==> src/rtl/const_div_iter.sv <==
// Iterative unsigned divide-by-constant: retires CHUNK dividend bits per cycle,
// most-significant slice first, carrying the partial remainder forward.
module const_div_iter #(
    parameter int WIDTH   = 24,
    parameter int DIVISOR = 113,
    parameter int CHUNK   = 4,
    localparam int RW     = $clog2(DIVISOR)
) (
    input  logic             clk,
    input  logic             rst_n,
    input  logic             in_valid,
    output logic             in_ready,
    input  logic [WIDTH-1:0] in_x,
    output logic             out_valid,
    input  logic             out_ready,
    output logic [WIDTH-1:0] out_q,
    output logic [RW-1:0]    out_r
);

    localparam int STEPS = (WIDTH + CHUNK - 1) / CHUNK;
    localparam int SW    = STEPS * CHUNK;
    localparam int TW    = RW + CHUNK;
    localparam int CW    = $clog2(STEPS + 1);
    localparam logic [TW-1:0] DIV_T = TW'(DIVISOR);

    if (DIVISOR < 2) begin : g_bad_divisor
        $error("const_div_iter: DIVISOR must be at least 2");
    end
    if (CHUNK < 1 || CHUNK > 8) begin : g_bad_chunk
        $error("const_div_iter: CHUNK must be in 1..8");
    end

    typedef enum logic [1:0] {IDLE, RUN, DONE} state_t;

    state_t            state, state_nx;
    logic [SW-1:0]     sr;
    logic [WIDTH-1:0]  q;
    logic [RW-1:0]     rem;
    logic [CW-1:0]     cnt;
    logic [CHUNK-1:0]  digit;
    logic [RW-1:0]     rem_nx;
    logic              accept;

    // Constant divide of a TW-bit partial dividend; since the incoming
    // remainder is below DIVISOR the quotient digit always fits in CHUNK bits.
    function automatic logic [TW-1:0] divstep(input logic [TW-1:0] t);
        return {CHUNK'(t / DIV_T), RW'(t % DIV_T)};
    endfunction

    always_comb begin
        {digit, rem_nx} = divstep({rem, sr[SW-1 -: CHUNK]});
    end

    assign accept = in_valid && (state == IDLE);

    always_ff @(posedge clk or negedge rst_n) begin
        if (!rst_n) begin
            state <= IDLE;
        end else begin
            state <= state_nx;
        end
    end

    always_comb begin
        state_nx = state;
        case (state)
            IDLE: if (in_valid) state_nx = RUN;
            RUN:  if (cnt == CW'(1)) state_nx = DONE;
            DONE: if (out_ready) state_nx = IDLE;
            default: state_nx = IDLE;
        endcase
    end

    always_comb begin
        in_ready  = (state == IDLE);
        out_valid = (state == DONE);
    end

    always_ff @(posedge clk or negedge rst_n) begin
        if (!rst_n) begin
            q   <= '0;
            rem <= '0;
            cnt <= '0;
        end else if (accept) begin
            q   <= '0;
            rem <= '0;
            cnt <= CW'(STEPS);
        end else if (state == RUN) begin
            // Quotient padding bits above WIDTH are always zero, so truncation is lossless.
            q   <= WIDTH'({q, digit});
            rem <= rem_nx;
            cnt <= cnt - CW'(1);
        end
    end

    always_ff @(posedge clk) begin
        if (accept) begin
            sr <= SW'(in_x);
        end else if (state == RUN) begin
            sr <= sr << CHUNK;
        end
    end

    assign out_q = q;
    assign out_r = rem;

endmodule

==> config.mk <==
export PLATFORM = asap7
export DESIGN_NAME = const_div_iter
export DESIGN_NICKNAME = d
export VERILOG_FILES = /design/src/rtl/const_div_iter.sv
export SDC_FILE = /design/constraint.sdc
export NUM_CORES = 1
export LEC_CHECK = 0
export ABC_CLOCK_PERIOD_IN_PS = 1200
export BUFFER_PORTS_ARGS = -buffer_cell BUFx4_ASAP7_75t_R
export CORE_MARGIN = 2
export CORE_UTILIZATION = 60
export CORNER = WC
export CTS_BUF_LIST = BUFx4_ASAP7_75t_R
export CTS_CLUSTER_DIAMETER = 25
export DETAILED_ROUTE_END_ITERATION = 12
export PLACE_DENSITY = 0.86
export SLEW_MARGIN = 30
export SYNTH_ARGS = -nofsm -noshare
export SYNTH_HDL_FRONTEND = slang
export SYNTH_SLANG_ARGS = --single-unit
==> constraint.sdc <==
# times in ps, capacitances in fF
create_clock -name clk -period 1200 [get_ports clk]
set_input_delay 120 -clock clk [delete_from_list [all_inputs] [get_ports clk]]
set_output_delay 120 -clock clk [all_outputs]
set_load 0.5 [all_outputs]
==> asap7_excerpts/config.mk <==
# From asap7/config.mk (excerpt)
# The design's config.mk overrides what is set with ?=.
export DONT_USE_CELLS          = *x1p*_ASAP7* *xp*_ASAP7*
export DONT_USE_CELLS          += SDF* ICG*
export PLACE_DENSITY ?= 0.60
export MIN_ROUTING_LAYER       ?= M2
export MIN_CLK_ROUTING_LAYER   ?= M4
export MAX_ROUTING_LAYER       ?= M7
==> asap7_excerpts/tech.lef <==
# From asap7/lef/asap7_tech_1x_201209.lef (excerpt)
LAYER M1
  TYPE ROUTING ;
  DIRECTION VERTICAL ;
  PITCH 0.036 ;
  WIDTH 0.018 ;
END M1
LAYER M2
  TYPE ROUTING ;
  DIRECTION HORIZONTAL ;
  WIDTH 0.018 ;
  PITCH 0.045 0.036 ;
END M2
LAYER M3
  TYPE ROUTING ;
  DIRECTION VERTICAL ;
  PITCH 0.036 ;
  WIDTH 0.018 ;
END M3
LAYER M4
  TYPE ROUTING ;
  DIRECTION HORIZONTAL ;
  PITCH 0.048 ;
  WIDTH 0.024 ;
END M4
LAYER M5
  TYPE ROUTING ;
  DIRECTION VERTICAL ;
  PITCH 0.048 ;
  WIDTH 0.024 ;
END M5
LAYER M6
  TYPE ROUTING ;
  DIRECTION HORIZONTAL ;
  PITCH 0.064 ;
  WIDTH 0.032 ;
END M6
LAYER M7
  TYPE ROUTING ;
  DIRECTION VERTICAL ;
  PITCH 0.064 ;
  WIDTH 0.032 ;
  TYPE ROUTING ;
  DIRECTION VERTICAL ;
END M7
# From asap7/lef/asap7sc7p5t_28_R_1x_220121a.lef (excerpt)
SITE asap7sc7p5t
  CLASS CORE ;
  SIZE 0.054 BY 0.270 ;
END asap7sc7p5t
==> asap7_excerpts/setRC.tcl <==
# From asap7/setRC.tcl (excerpt)
# kohm/um and fF/um, for estimates until the routed wires are extracted.
set_layer_rc -layer M2 -resistance 4.62311E-02 -capacitance 1.84542E-01
set_layer_rc -layer M3 -resistance 3.63251E-02 -capacitance 1.53955E-01
set_layer_rc -layer M4 -resistance 2.03083E-02 -capacitance 1.89434E-01
set_layer_rc -layer M5 -resistance 1.93005E-02 -capacitance 1.71593E-01
set_layer_rc -layer M6 -resistance 1.18619E-02 -capacitance 1.76146E-01
set_layer_rc -layer M7 -resistance 1.25311E-02 -capacitance 1.47030E-01
set_wire_rc -signal -resistance 3.23151E-02 -capacitance 1.73323E-01
set_wire_rc -clock -resistance 5.13971E-02 -capacitance 1.44549E-01
==> asap7_excerpts/cells.lib <==
/* Parts of the Liberty data used for synthesis and timing (excerpt, values as in the source). It
   holds, for a selection of cell families, the type with the most total area after synthesis (run
   1). It also covers part of the worst setup path after synthesis (run 1). Some of that path's arcs
   have their delay table, in full. Where several tables fit an arc's edges, the slowest sets its
   delay; tables that set no delay on this path are left out. Further tables are examples, with
   their first few index points only. Units and nominal conditions, the same in each file, are given
   once. Everything else is left out. */
/* asap7/lib/NLDM/asap7sc7p5t_AO_RVT_SS_nldm_211120.lib.gz */
library (asap7sc7p5t_AO_RVT_SS_nldm_211120) {
  delay_model : table_lookup;
  capacitive_load_unit (1,ff);
  leakage_power_unit : "1pW";
  time_unit : "1ps";
  voltage_unit : "1V";
  nom_temperature : 100;
  nom_voltage : 0.63;
  operating_conditions (PVT_0P63V_100C) {
    process : 1;
    temperature : 100;
    voltage : 0.63;
  }
  cell (AO32x1_ASAP7_75t_R) {
    area : 0.11664;
    leakage_power () {
      value : 1602.66;
    }
    pin (Y) {
      direction : output;
      function : "(A1 * A2 * A3) + (B1 * B2)";
    }
    pin (A1) {
      direction : input;
      capacitance : 0.466978;
    }
    pin (A2) {
      direction : input;
      capacitance : 0.382854;
    }
    pin (A3) {
      direction : input;
      capacitance : 0.431154;
    }
    pin (B1) {
      direction : input;
      capacitance : 0.415392;
    }
    pin (B2) {
      direction : input;
      capacitance : 0.373094;
    }
  }
}
/* asap7/lib/NLDM/asap7sc7p5t_INVBUF_RVT_SS_nldm_220122.lib.gz */
library (asap7sc7p5t_INVBUF_RVT_SS_nldm_211120) {
  cell (INVx1_ASAP7_75t_R) {
    area : 0.04374;
    leakage_power () {
      value : 707.158;
    }
    pin (Y) {
      direction : output;
      function : "!A";
    }
    pin (A) {
      direction : input;
      capacitance : 0.578766;
    }
  }
}
/* asap7/lib/NLDM/asap7sc7p5t_OA_RVT_SS_nldm_211120.lib.gz */
library (asap7sc7p5t_OA_RVT_SS_nldm_211120) {
  cell (OAI21x1_ASAP7_75t_R) {
    area : 0.11664;
    leakage_power () {
      value : 1909.21;
    }
    pin (Y) {
      direction : output;
      function : "(!A1 * !A2) + (!B)";
    }
    pin (A1) {
      direction : input;
      capacitance : 1.02824;
    }
    pin (A2) {
      direction : input;
      capacitance : 0.874367;
    }
    pin (B) {
      direction : input;
      capacitance : 1.16756;
    }
  }
}
/* asap7/lib/NLDM/asap7sc7p5t_SEQ_RVT_SS_nldm_220123.lib */
library (asap7sc7p5t_SEQ_RVT_SS_nldm_220123) {
  power_lut_template (passive_power_template_7x1) {
    variable_1 : input_transition_time;
  }
  cell (DFFASRHQNx1_ASAP7_75t_R) {
    area : 0.37908;
    leakage_power () {
      value : 4004.39;
    }
    pin (QN) {
      direction : output;
      function : "IQN";
    }
    pin (CLK) {
      direction : input;
      capacitance : 0.433982;
      internal_power () {
        when : "(!D * !RESETN * !SETN * !QN)";
        rise_power (passive_power_template_7x1) {
          index_1 ("5, 10");
          values ( \
            "0.212268, 0.210696" \
          );
        }
      }
    }
    pin (D) {
      direction : input;
      capacitance : 0.527811;
    }
    pin (RESETN) {
      direction : input;
      capacitance : 0.704025;
    }
    pin (SETN) {
      direction : input;
      capacitance : 1.02641;
    }
    ff (IQN,IQNN) {
      clear : "!SETN";
      clocked_on : "CLK";
      next_state : "!D";
      preset : "!RESETN";
    }
  }
}
/* asap7/lib/NLDM/asap7sc7p5t_SIMPLE_RVT_SS_nldm_211120.lib.gz */
library (asap7sc7p5t_SIMPLE_RVT_SS_nldm_211120) {
  lu_table_template (delay_template_7x7_x1) {
    variable_1 : input_net_transition;
    variable_2 : total_output_net_capacitance;
  }
  cell (OR3x1_ASAP7_75t_R) {
    area : 0.08748;
    leakage_power () {
      value : 1201.74;
    }
    pin (Y) {
      direction : output;
      function : "(A) + (B) + (C)";
    }
    pin (A) {
      direction : input;
      capacitance : 0.549179;
    }
    pin (B) {
      direction : input;
      capacitance : 0.510903;
    }
    pin (C) {
      direction : input;
      capacitance : 0.511424;
    }
  }
  cell (OR4x1_ASAP7_75t_R) {
    area : 0.10206;
    pin (Y) {
      direction : output;
      function : "(A) + (B) + (C) + (D)";
      timing () {
        related_pin : "B";
        timing_sense : positive_unate;
        timing_type : combinational;
        cell_fall (delay_template_7x7_x1) {
          index_1 ("5, 10, 20, 40, 80, 160, 320");
          index_2 ("0.72, 1.44, 2.88, 5.76, 11.52, 23.04, 46.08");
          values ( \
            "53.5933, 59.8954, 70.001, 86.7188, 116.28, 172.637, 284.142", \
            "54.46, 60.7786, 70.8689, 87.5914, 117.189, 173.514, 285.011", \
            "56.2461, 62.5703, 72.6589, 89.3761, 118.943, 175.312, 286.807", \
            "60.2463, 66.5584, 76.6712, 93.4106, 122.963, 179.326, 290.829", \
            "68.0551, 74.5163, 84.7357, 101.497, 131.176, 187.468, 298.966", \
            "79.5323, 86.1476, 96.8014, 114.194, 144.554, 201.183, 312.567", \
            "98.5122, 105.698, 116.668, 134.674, 165.344, 222.549, 334.694" \
          );
        }
      }
    }
    pin (A) {
      direction : input;
      capacitance : 0.553988;
    }
    pin (B) {
      direction : input;
      capacitance : 0.50988;
    }
    pin (C) {
      direction : input;
      capacitance : 0.505853;
    }
    pin (D) {
      direction : input;
      capacitance : 0.524946;
    }
  }
  cell (XNOR2x1_ASAP7_75t_R) {
    area : 0.17496;
    pin (Y) {
      direction : output;
      function : "(A * B) + (!A * !B)";
      timing () {
        related_pin : "B";
        timing_sense : positive_unate;
        timing_type : combinational;
        when : "A";
        cell_rise (delay_template_7x7_x1) {
          index_1 ("5, 10, 20, 40, 80, 160, 320");
          index_2 ("0.72, 1.44, 2.88, 5.76, 11.52, 23.04, 46.08");
          values ( \
            "27.8404, 31.0826, 36.6567, 46.559, 65.3336, 102.284, 175.972", \
            "29.1746, 32.4205, 38.011, 47.9249, 66.7036, 103.682, 177.37", \
            "31.7014, 34.9456, 40.5336, 50.4616, 69.2539, 106.236, 179.924", \
            "36.5161, 39.725, 45.3417, 55.3445, 74.032, 111.18, 184.709", \
            "44.2024, 47.5741, 53.3591, 63.5841, 82.5014, 119.483, 193.185", \
            "55.515, 59.0825, 65.1423, 75.5109, 94.629, 131.97, 205.54", \
            "71.4965, 75.5286, 82.0283, 92.8316, 112.211, 149.469, 223.86" \
          );
        }
      }
    }
    pin (A) {
      direction : input;
      capacitance : 1.3931;
    }
    pin (B) {
      direction : input;
      capacitance : 1.40192;
    }
  }
}
# == The excerpt's cells in the synthesized netlist (run 1) ==
# synth_cells_by_type
lib_cell,n,total_area_um2
DFFASRHQNx1,36,13.647
OAI21x1,36,4.199
OR3x1,40,3.499
AO32x1,21,2.449
INVx1,55,2.406
XNOR2x1,4,0.700
OR4x1,4,0.408
other types (33),218,27.644
all cells,414,54.952

# == Cell delays on the worst setup path before layout (run 1) ==
# No wires, ideal clock.
# synth_path_start
path_kind,reg2reg
launch_clock_arrival_ps,0.0
# synth_path_arcs
lib_cell,pins,edge_in_out,in_slew_ps,load_fF,arc_delay_ps
DFFASRHQNx1,CLK -> QN,rise -> rise,0.0,1.12,78.1
BUFx6f,A -> Y,rise -> rise,36.4,6.52,36.1
AND4x2,C -> Y,rise -> rise,22.2,4.14,68.0
AND4x2,D -> Y,rise -> rise,46.3,3.05,67.8
NOR3x1,B -> Y,rise -> fall,38.0,6.49,55.2
XNOR2x1,B -> Y,fall -> fall,81.3,1.03,49.0
AO21x2,A2 -> Y,fall -> fall,32.4,4.27,53.1
OR4x1,B -> Y,fall -> fall,31.8,0.80,59.3
OA211x2,B -> Y,fall -> fall,23.2,0.51,54.7
BUFx2,A -> Y,fall -> fall,19.7,5.12,43.6
AO211x2,B -> Y,fall -> fall,32.4,1.78,43.4
AND4x2,D -> Y,fall -> fall,18.7,3.58,38.4
AOI21x1,A2 -> Y,fall -> rise,26.0,3.82,40.2
OA21x2,A1 -> Y,rise -> rise,65.1,3.99,58.0
XNOR2x1,B -> Y,rise -> rise,37.5,0.43,34.6
AO32x1,A3 -> Y,rise -> rise,32.0,0.59,37.9
BUFx3,A -> Y,rise -> rise,21.1,0.53,25.2
# synth_path_end
arrival_time_ps,842.4
t_required_ps,1167.0
setup_slack_ps,324.6

==> run metrics, run 1 <==
Antenna diodes=0; Critical Path Fanout Max=13; M4 routed WL=135 um; Initial Util=0.630; wire length on M3=560 um; Die Y=13.6 um; Routed WL per cell=2.00 um; f_max=1060 MHz; Post-Syn Instances=414; gr usage total=0.0768; vias in the first global route=3945; insertion delay to the later sink of the worst-skew pair=88 ps; GP Congestion=0.599; Startpoint Class=flop; Slew Limit Fails=0; dpl hpwl=865 um; pin count of the biggest net entering global routing=56; r2r setup slk=256 ps; post-CTS setup buffers=0; Hold WC Path Type=input port to async pin; Final Skew=5.83 ps; DR iter-0 viols=194; clk slew on worst S/H paths=31 ps; final setup TNS=0 ps; Tcrit/Tclk final=0.786; outcome=complete, no violations; uppermost routed layer=M5; Sink Count=60; drt drc=0; final wirelength=1140 um; final hold viol count=0; Detail Route Antenna Nets=0; max_cap viols=0; Mean Syn Cell Area=0.133 um^2; actual slew at the worst max-slew pin=192 ps; Longest Clk Path Bufs=2; Slew HR=0.400; Reg2Reg Depth=13; min Tclk post-route=944 ps; share of layout cells above drive strength 1=0.291; port bufs=60; Post-CTS Resized=0; Reg-to-Reg End=out_r[2]; fin nets=524; Pre-antenna DRT Iters=4; DRT M2 WL=399 um; count of final setup violators=0; Unique masters post-synth=40; post-synthesis sequential area ratio=0.376; CP endpoint kind=flop; first-pass GRT wire length=1890 um; CTS Buf Count=9; Core Util, Final=0.736; commonest non-fill, non-tap cell in the layout=BUFx4; critical path arrival=1030 ps; DIE AREA=184 um^2; FF-to-FF Start=out_r[6]; Root Buffer Master=BUFx4; post-synthesis cell area=55.0 um^2; vias post-DR=4180; # IOs=61; Cell Rows=34; commonest cells after routing, fill and taps aside=BUFx4 (70), INVx1 (56), OR3x1 (40); vias per cell=7.35; dpl cell area=62.8 um^2; Area growth, synth to finish=16.9%; total grt overflow=0; Chip Width=13.6 um; Data required, critical path=1286 ps; fill count=452; core box area=87.2 um^2; number of synthesized register bits=60; H-tree Lvls=3; Yosys warning count=1; RSZ-0062 raised after global routing=false; CTS hold repair buffers=0; CTS tree=done; Final Cell Area=64.2 um^2; Crit Path Class=flop to flop
-- logic make-up after synthesis --
logic type,after synthesis,synth area share
buffers and inverters,89,0.0939
AO/OA/AOI/OAI,132,0.287
XOR/XNOR,12,0.0361
other,1,0.000796
AND/OR/NAND/NOR,120,0.207
flip-flops,60,0.376
-- flip-flops by register name (all words and copies together), names as in the netlist --
| register | count |
|---|---|
| cnt | 3 |
| out_q | 24 |
| out_r | 7 |
| sr | 24 |
| state | 2 |
-- through the flow --
stage	setup WS, ps	instances	hold slack, ps
4_1_cts	265	569	50.8
2_1_floorplan	325	449	79.1
5_1_grt	224	569	46.8
6_report	256	569	48.5
3_5_place_dp	268	553	83.9
3_3_place_gp	286	551	80.5
-- cell usage after synthesis (all sizes together) --
cell type | n | share of area
AND2 | 13 | 0.021
AND3 | 11 | 0.018
AND4 | 9 | 0.018
AND5 | 2 | 0.0042
AO21 | 26 | 0.042
AO211 | 4 | 0.017
AO22 | 2 | 0.0048
AO221 | 5 | 0.013
AO32 | 21 | 0.045
AOI21 | 7 | 0.015
AOI211 | 4 | 0.013
AOI22 | 2 | 0.0053
AOI221 | 1 | 0.0037
BUF | 31 | 0.047
DFFASRHQN | 36 | 0.25
DFFHQN | 24 | 0.13
INV | 58 | 0.047
NAND2 | 10 | 0.016
NAND3 | 2 | 0.0058
NOR2 | 16 | 0.025
NOR3 | 5 | 0.015
OA21 | 10 | 0.019
OA211 | 9 | 0.019
OA22 | 2 | 0.0053
OA31 | 1 | 0.0040
OAI21 | 36 | 0.076
OAI22 | 2 | 0.0053
OR2 | 7 | 0.011
OR3 | 40 | 0.064
OR4 | 4 | 0.0074
OR5 | 1 | 0.0021
TIEHI | 1 | 0.00080
XNOR2 | 12 | 0.036
-- final cells by class --
type	instances	area, um^2	share of cell area
Tie cell	36	1.57	0.0245
Clock inverter	6	0.423	0.00658
Clock buffer	10	1.02	0.0159
Multi-Input combinational cell	264	29.1	0.453
Tap cell	68	1.98	0.0309
Timing Repair Buffer	67	6.91	0.108
Inverter	58	2.58	0.0402
Sequential cell	60	20.6	0.321
-- worst max path at each step --
stage | cells after the start | slack, ps | from | endpoint
2_1_floorplan | 16 | 325 | out_r[1] | out_r[0]
3_3_place_gp | 13 | 286 | out_r[6] | out_r[2]
3_5_place_dp | 13 | 268 | out_r[6] | out_r[2]
4_1_cts | 13 | 265 | out_r[1] | out_r[2]
5_1_grt | 13 | 224 | out_r[4] | out_r[2]
6_report | 13 | 256 | out_r[6] | out_r[2]
-- critical path: stages (launching register included) --
cell         delay [ps]
DFFASRHQNx1         160
NOR2x1               44
OA211x2              63
OR4x1                91
OR3x1                75
OA211x2              57
AOI211x1             59
AND4x2               83
AO211x2              52
AND4x2               70
AOI21x1              38
OA21x2               57
AO32x1               53
AO21x1               36
-- routing by layer --
metal / vias up / global-route usage
M7: - / 0
M6: 0 / 0
M5: 0 / 0.0227
M4: 46 / 0.0309
M3: 300 / 0.153
M2: 2251 / 0.169
M1: 1583 / -
Power of run 1 is left out: the tool's default activity adds up to more than one toggle a clock period on the data nets, which glitch-free logic cannot reach.
==> run 2, diff against run 1 <==
Settings changed: ABC_CLOCK_PERIOD_IN_PS 1200 to 812, CORE_UTILIZATION 60 to 54, PLACE_DENSITY 0.86 to 0.82.
Clock period 1200 ps to 812 ps, I/O delays scaled along.
==> run metrics, run 2 (synthesized netlist as in run 1, its figures left out) <==
min Tclk post-route=810 ps; Root Buffer Master=BUFx4; vias post-DR=4295; gr usage total=0.0712; Detail Route Antenna Nets=0; outcome=complete, no violations; final wirelength=1160 um; CP endpoint kind=flop; total grt overflow=0; worst-path cell chain=NAND3x1 -> BUFx3 -> OA211x2 -> OR4x1 -> BUFx3 -> NOR3x1 -> AO21x2 -> BUFx3 -> OAI21x1 -> OA211x2 -> AO211x2 -> AND4x2 -> AOI21x1 -> OA21x2 -> AND4x2 -> OR3x1; Most common cell on crit path=BUFx3; Crit Path Class=flop to flop; pin count of the biggest net entering global routing=55; Data required, critical path=878 ps; clk slew on worst S/H paths=32 ps; Slew Limit Fails=0; H-tree Lvls=3; GP Congestion=0.565; Pre-antenna DRT Iters=4; commonest cells after routing, fill and taps aside=BUFx4 (69), INVx1 (55), OR3x1 (39); Routed WL per cell=1.88 um; fill count=521; dpl hpwl=853 um; DR iter-0 viols=102; Startpoint Class=flop; share of layout cells above drive strength 1=0.359; CTS tree=done; Hold WC Path Type=input port to async pin; Initial Util=0.566; Slowest cell on crit path=DFFASRHQNx1; Cell Rows=36; Sink Count=60; port bufs=60; max_cap viols=0; first-pass GRT wire length=1900 um; critical path arrival=876 ps; dpl cells=582; count of final setup violators=0; Area growth, synth to finish=24.0%; Chip Width=14.1 um; Slew HR=0.416; CTS Buf Count=9; DIE AREA=198 um^2; f_max=1230 MHz; Final Skew=5.51 ps; # IOs=61; RSZ-0062 raised after global routing=true; final hold viol count=0; max incr delay on CP=115 ps; vias in the first global route=3952; drt drc=0; fin nets=569; Longest Clk Path Bufs=2; commonest non-fill, non-tap cell in the layout=BUFx4; Die Y=14.1 um; non-filler cells, final=618; core box area=97.1 um^2; final setup TNS=0 ps; insertion delay to the later sink of the worst-skew pair=90 ps; Critical Path Fanout Max=6; Tcrit/Tclk final=0.998; Antenna diodes=0; vias per cell=6.95; actual slew at the worst max-slew pin=187 ps
-- run 2: final cells by class --
class,instances,area [um^2],share of cell area
Tap cell,72,2.10,0.0308
Tie cell,36,1.57,0.0231
Inverter,58,2.60,0.0381
Clock buffer,9,0.919,0.0135
Timing Repair Buffer,112,10.4,0.152
Clock inverter,7,0.452,0.00664
Sequential cell,60,20.6,0.303
Multi-Input combinational cell,264,29.5,0.433
-- run 2: layer usage --
| metal | global-route usage | up-vias | wire length, um |
|---|---|---|---|
| M1 | - | 1670 | - |
| M6 | 0 | 0 | 0 |
| M5 | 0.0152 | 0 | 29 |
| M4 | 0.0322 | 35 | 116 |
| M2 | 0.159 | 2342 | 430 |
| M3 | 0.141 | 248 | 585 |
| M7 | 0 | - | 0 |
-- run 2: per-stage QoR --
stage | area (um^2) | util | setup WS (ps) | hold slack, ps
after detailed placement | 64.7 | 0.666 | -5.84 | 81.9
after global placement | 64.7 | 0.666 | 2.01 | 79.8
after floorplan | 56.7 | - | -60.2 | 53.0
final | 68.1 | 0.702 | 1.81 | 8.22
after global routing | 68.1 | 0.702 | -19.3 | 7.71
after CTS | 66.4 | 0.683 | -2.91 | 11.9
-- run 2: final timing paths --
check / from / to / slack, ps / cells after the start
worst max-delay path: out_r[0] / out_r[3] / 2 / 16
worst min-delay path: rst_n / out_q[20] / 8 / 1
worst max register to register: out_r[0] / out_r[3] / 2 / 16
worst min register to register: out_q[3] / out_q[7] / 81 / 1
max in group asynchronous: rst_n / out_q[5] / 759 / 1
min in group clk: out_ready / state[1] / 29 / 3
-- run 2: timing repair --
| item | in CTS | in global routing |
|---|---|---|
| setup buffers | 3 | 17 |
| resized for setup | 0 | 9 |
| gates cloned | 0 | 0 |
| setup endpoints to repair | 5 | 7 |
| pin swaps | 4 | 21 |
| hold buffers | 0 | 0 |
-- run 2: critical path, delay by kind of cell (launching register included) --
| family | cells | cell delay, ps |
|---|---|---|
| AND/OR/NAND/NOR | 6 | 235 |
| AO/OA/AOI/OAI | 7 | 329 |
| flip-flops | 1 | 115 |
| buffers and inverters | 3 | 104 |
Power of run 2 is left out for the same reason.
==> run 3, diff against run 2 <==
Settings changed: BUFFER_PORTS_ARGS -buffer_cell BUFx4_ASAP7_75t_R to not set, CORE_UTILIZATION 54 to 59, DONT_BUFFER_PORTS set to 1.
==> run metrics, run 3 (synthesized netlist as in run 1, its figures left out) <==
outcome=finished with violations; violated checks=setup timing; register area=20.6 um^2; Tcrit/Tclk final=1.02; critical path arrival=890 ps; RSZ-0062 raised after global routing=true; # IOs=61; Critical Path Fanout Max=6; M4 routed WL=130 um; Chip Width=13.7 um; count of final setup violators=5; Slew HR=0.375; gr usage total=0.0752; non-filler cells, final=561; CTS Buf Count=9; port bufs=0; Cell Rows=35; Die Y=13.7 um; Reg-to-Reg End=out_r[3]; commonest non-fill, non-tap cell in the layout=INVx1; Area growth, synth to finish=13.7%; Detail Route Antenna Nets=0; wire length on M3=580 um; Final Worst Setup Slack=-12.6 ps; dpl hpwl=855 um; Startpoint Class=flop; min Tclk post-route=825 ps; r2r setup slk=-13 ps; area of the multi-input gates=29.5 um^2; drt drc=0; Critical Path End=out_r[3]; Initial Util=0.608; CP endpoint kind=flop; core box area=90.3 um^2; insertion delay to the later sink of the worst-skew pair=89 ps; hold_sp=in_x[20]; Antenna diodes=0; Reg2Reg Depth=14; GP Congestion=0.572; Data required, critical path=877 ps; Pre-antenna DRT Iters=4; worst hold stages=1; FF-to-FF Start=out_r[1]; DR iter-0 viols=99; vias in the first global route=3830; DRT M2 WL=413 um; vias per cell=7.49; max_cap viols=0; total grt overflow=0; Hold WC Path Type=input port to flop; f_max=1210 MHz; Crit Path Class=flop to flop; final hold viol count=0; CTS tree=done; commonest cells after routing, fill and taps aside=INVx1 (56), BUFx2 (47), OR3x1 (40); Longest Clk Path Bufs=2; fill count=439; Sink Count=60; clk slew on worst S/H paths=32 ps; fin nets=514; Routed WL per cell=2.09 um; share of layout cells above drive strength 1=0.285; dpl cells=520; pin count of the biggest net entering global routing=49; CP Launch Point=out_r[1]; H-tree Lvls=3; first-pass GRT wire length=1820 um; Slew Limit Fails=0; Final Skew=6.22 ps; final wirelength=1170 um; vias post-DR=4202; Root Buffer Master=BUFx4; DIE AREA=186 um^2; actual slew at the worst max-slew pin=200 ps
run 3: layer usage:
metal / vias to the layer above / global-route usage / part of all wire
M1: 1560 / - / -
M2: 2310 / 0.158 / 0.35
M3: 296 / 0.155 / 0.50
M4: 36 / 0.0292 / 0.11
M5: 0 / 0.0235 / 0.038
M6: 0 / 0 / 0
M7: - / 0 / 0
run 3: how the worst min path moves through the flow:
stage / slack, ps / endpoint
4_1_cts: 4 / sr[20]
3_3_place_gp: 54 / out_q[22]
5_1_grt: 0.1 / sr[4]
3_5_place_dp: 54 / out_q[18]
2_1_floorplan: 53 / cnt[0]
6_report: 5 / sr[20]
run 3: timing repair:
action	4_1_cts	5_1_grt
pin swaps	9	11
endpoints found under the setup margin	6	7
resized for setup	3	3
setup buffers	12	5
hold buffers	6	0
endpoints found under the hold margin	41	0
run 3: area by class of cell:
class                   instances  share of cell area
multi-input cells             264               0.472
well taps                      70              0.0327
clock inverters                 6             0.00700
flip-flops and latches         60               0.330
inverters                      58              0.0413
repair buffers                 57              0.0754
clock buffers                  10              0.0163
tie cells                      36              0.0252
run 3: worst max-delay path, cell delays in order, from the launching register on:
cell and delay (ps):
DFFASRHQNx1 115, NAND3x1 33, BUFx3 40, OA211x2 48, OR4x1 76, OR3x1 66, OA211x2 64, OA21x2 42
XNOR2x2 41, OA211x2 54, OA22x2 43, AOI21x1 38, OA21x2 58, AND4x2 54, OR3x1 25
run 3: metrics by stage:
stage	TNS (ps)	hold WS (ps)	setup WS, ps	utilization	area [um^2]
CTS	-0.290	3.58	-0.290	0.681	61.5
floorplan	-272	53.0	-60.2	-	56.7
global route	-141	0.112	-26.6	0.692	62.5
detailed placement	-35.9	54.3	-9.09	0.648	58.6
global placement	-0.982	54.3	-0.982	0.648	58.6
finish	-33.4	5.22	-12.6	0.692	62.5
Power of run 3 is left out for the same reason.
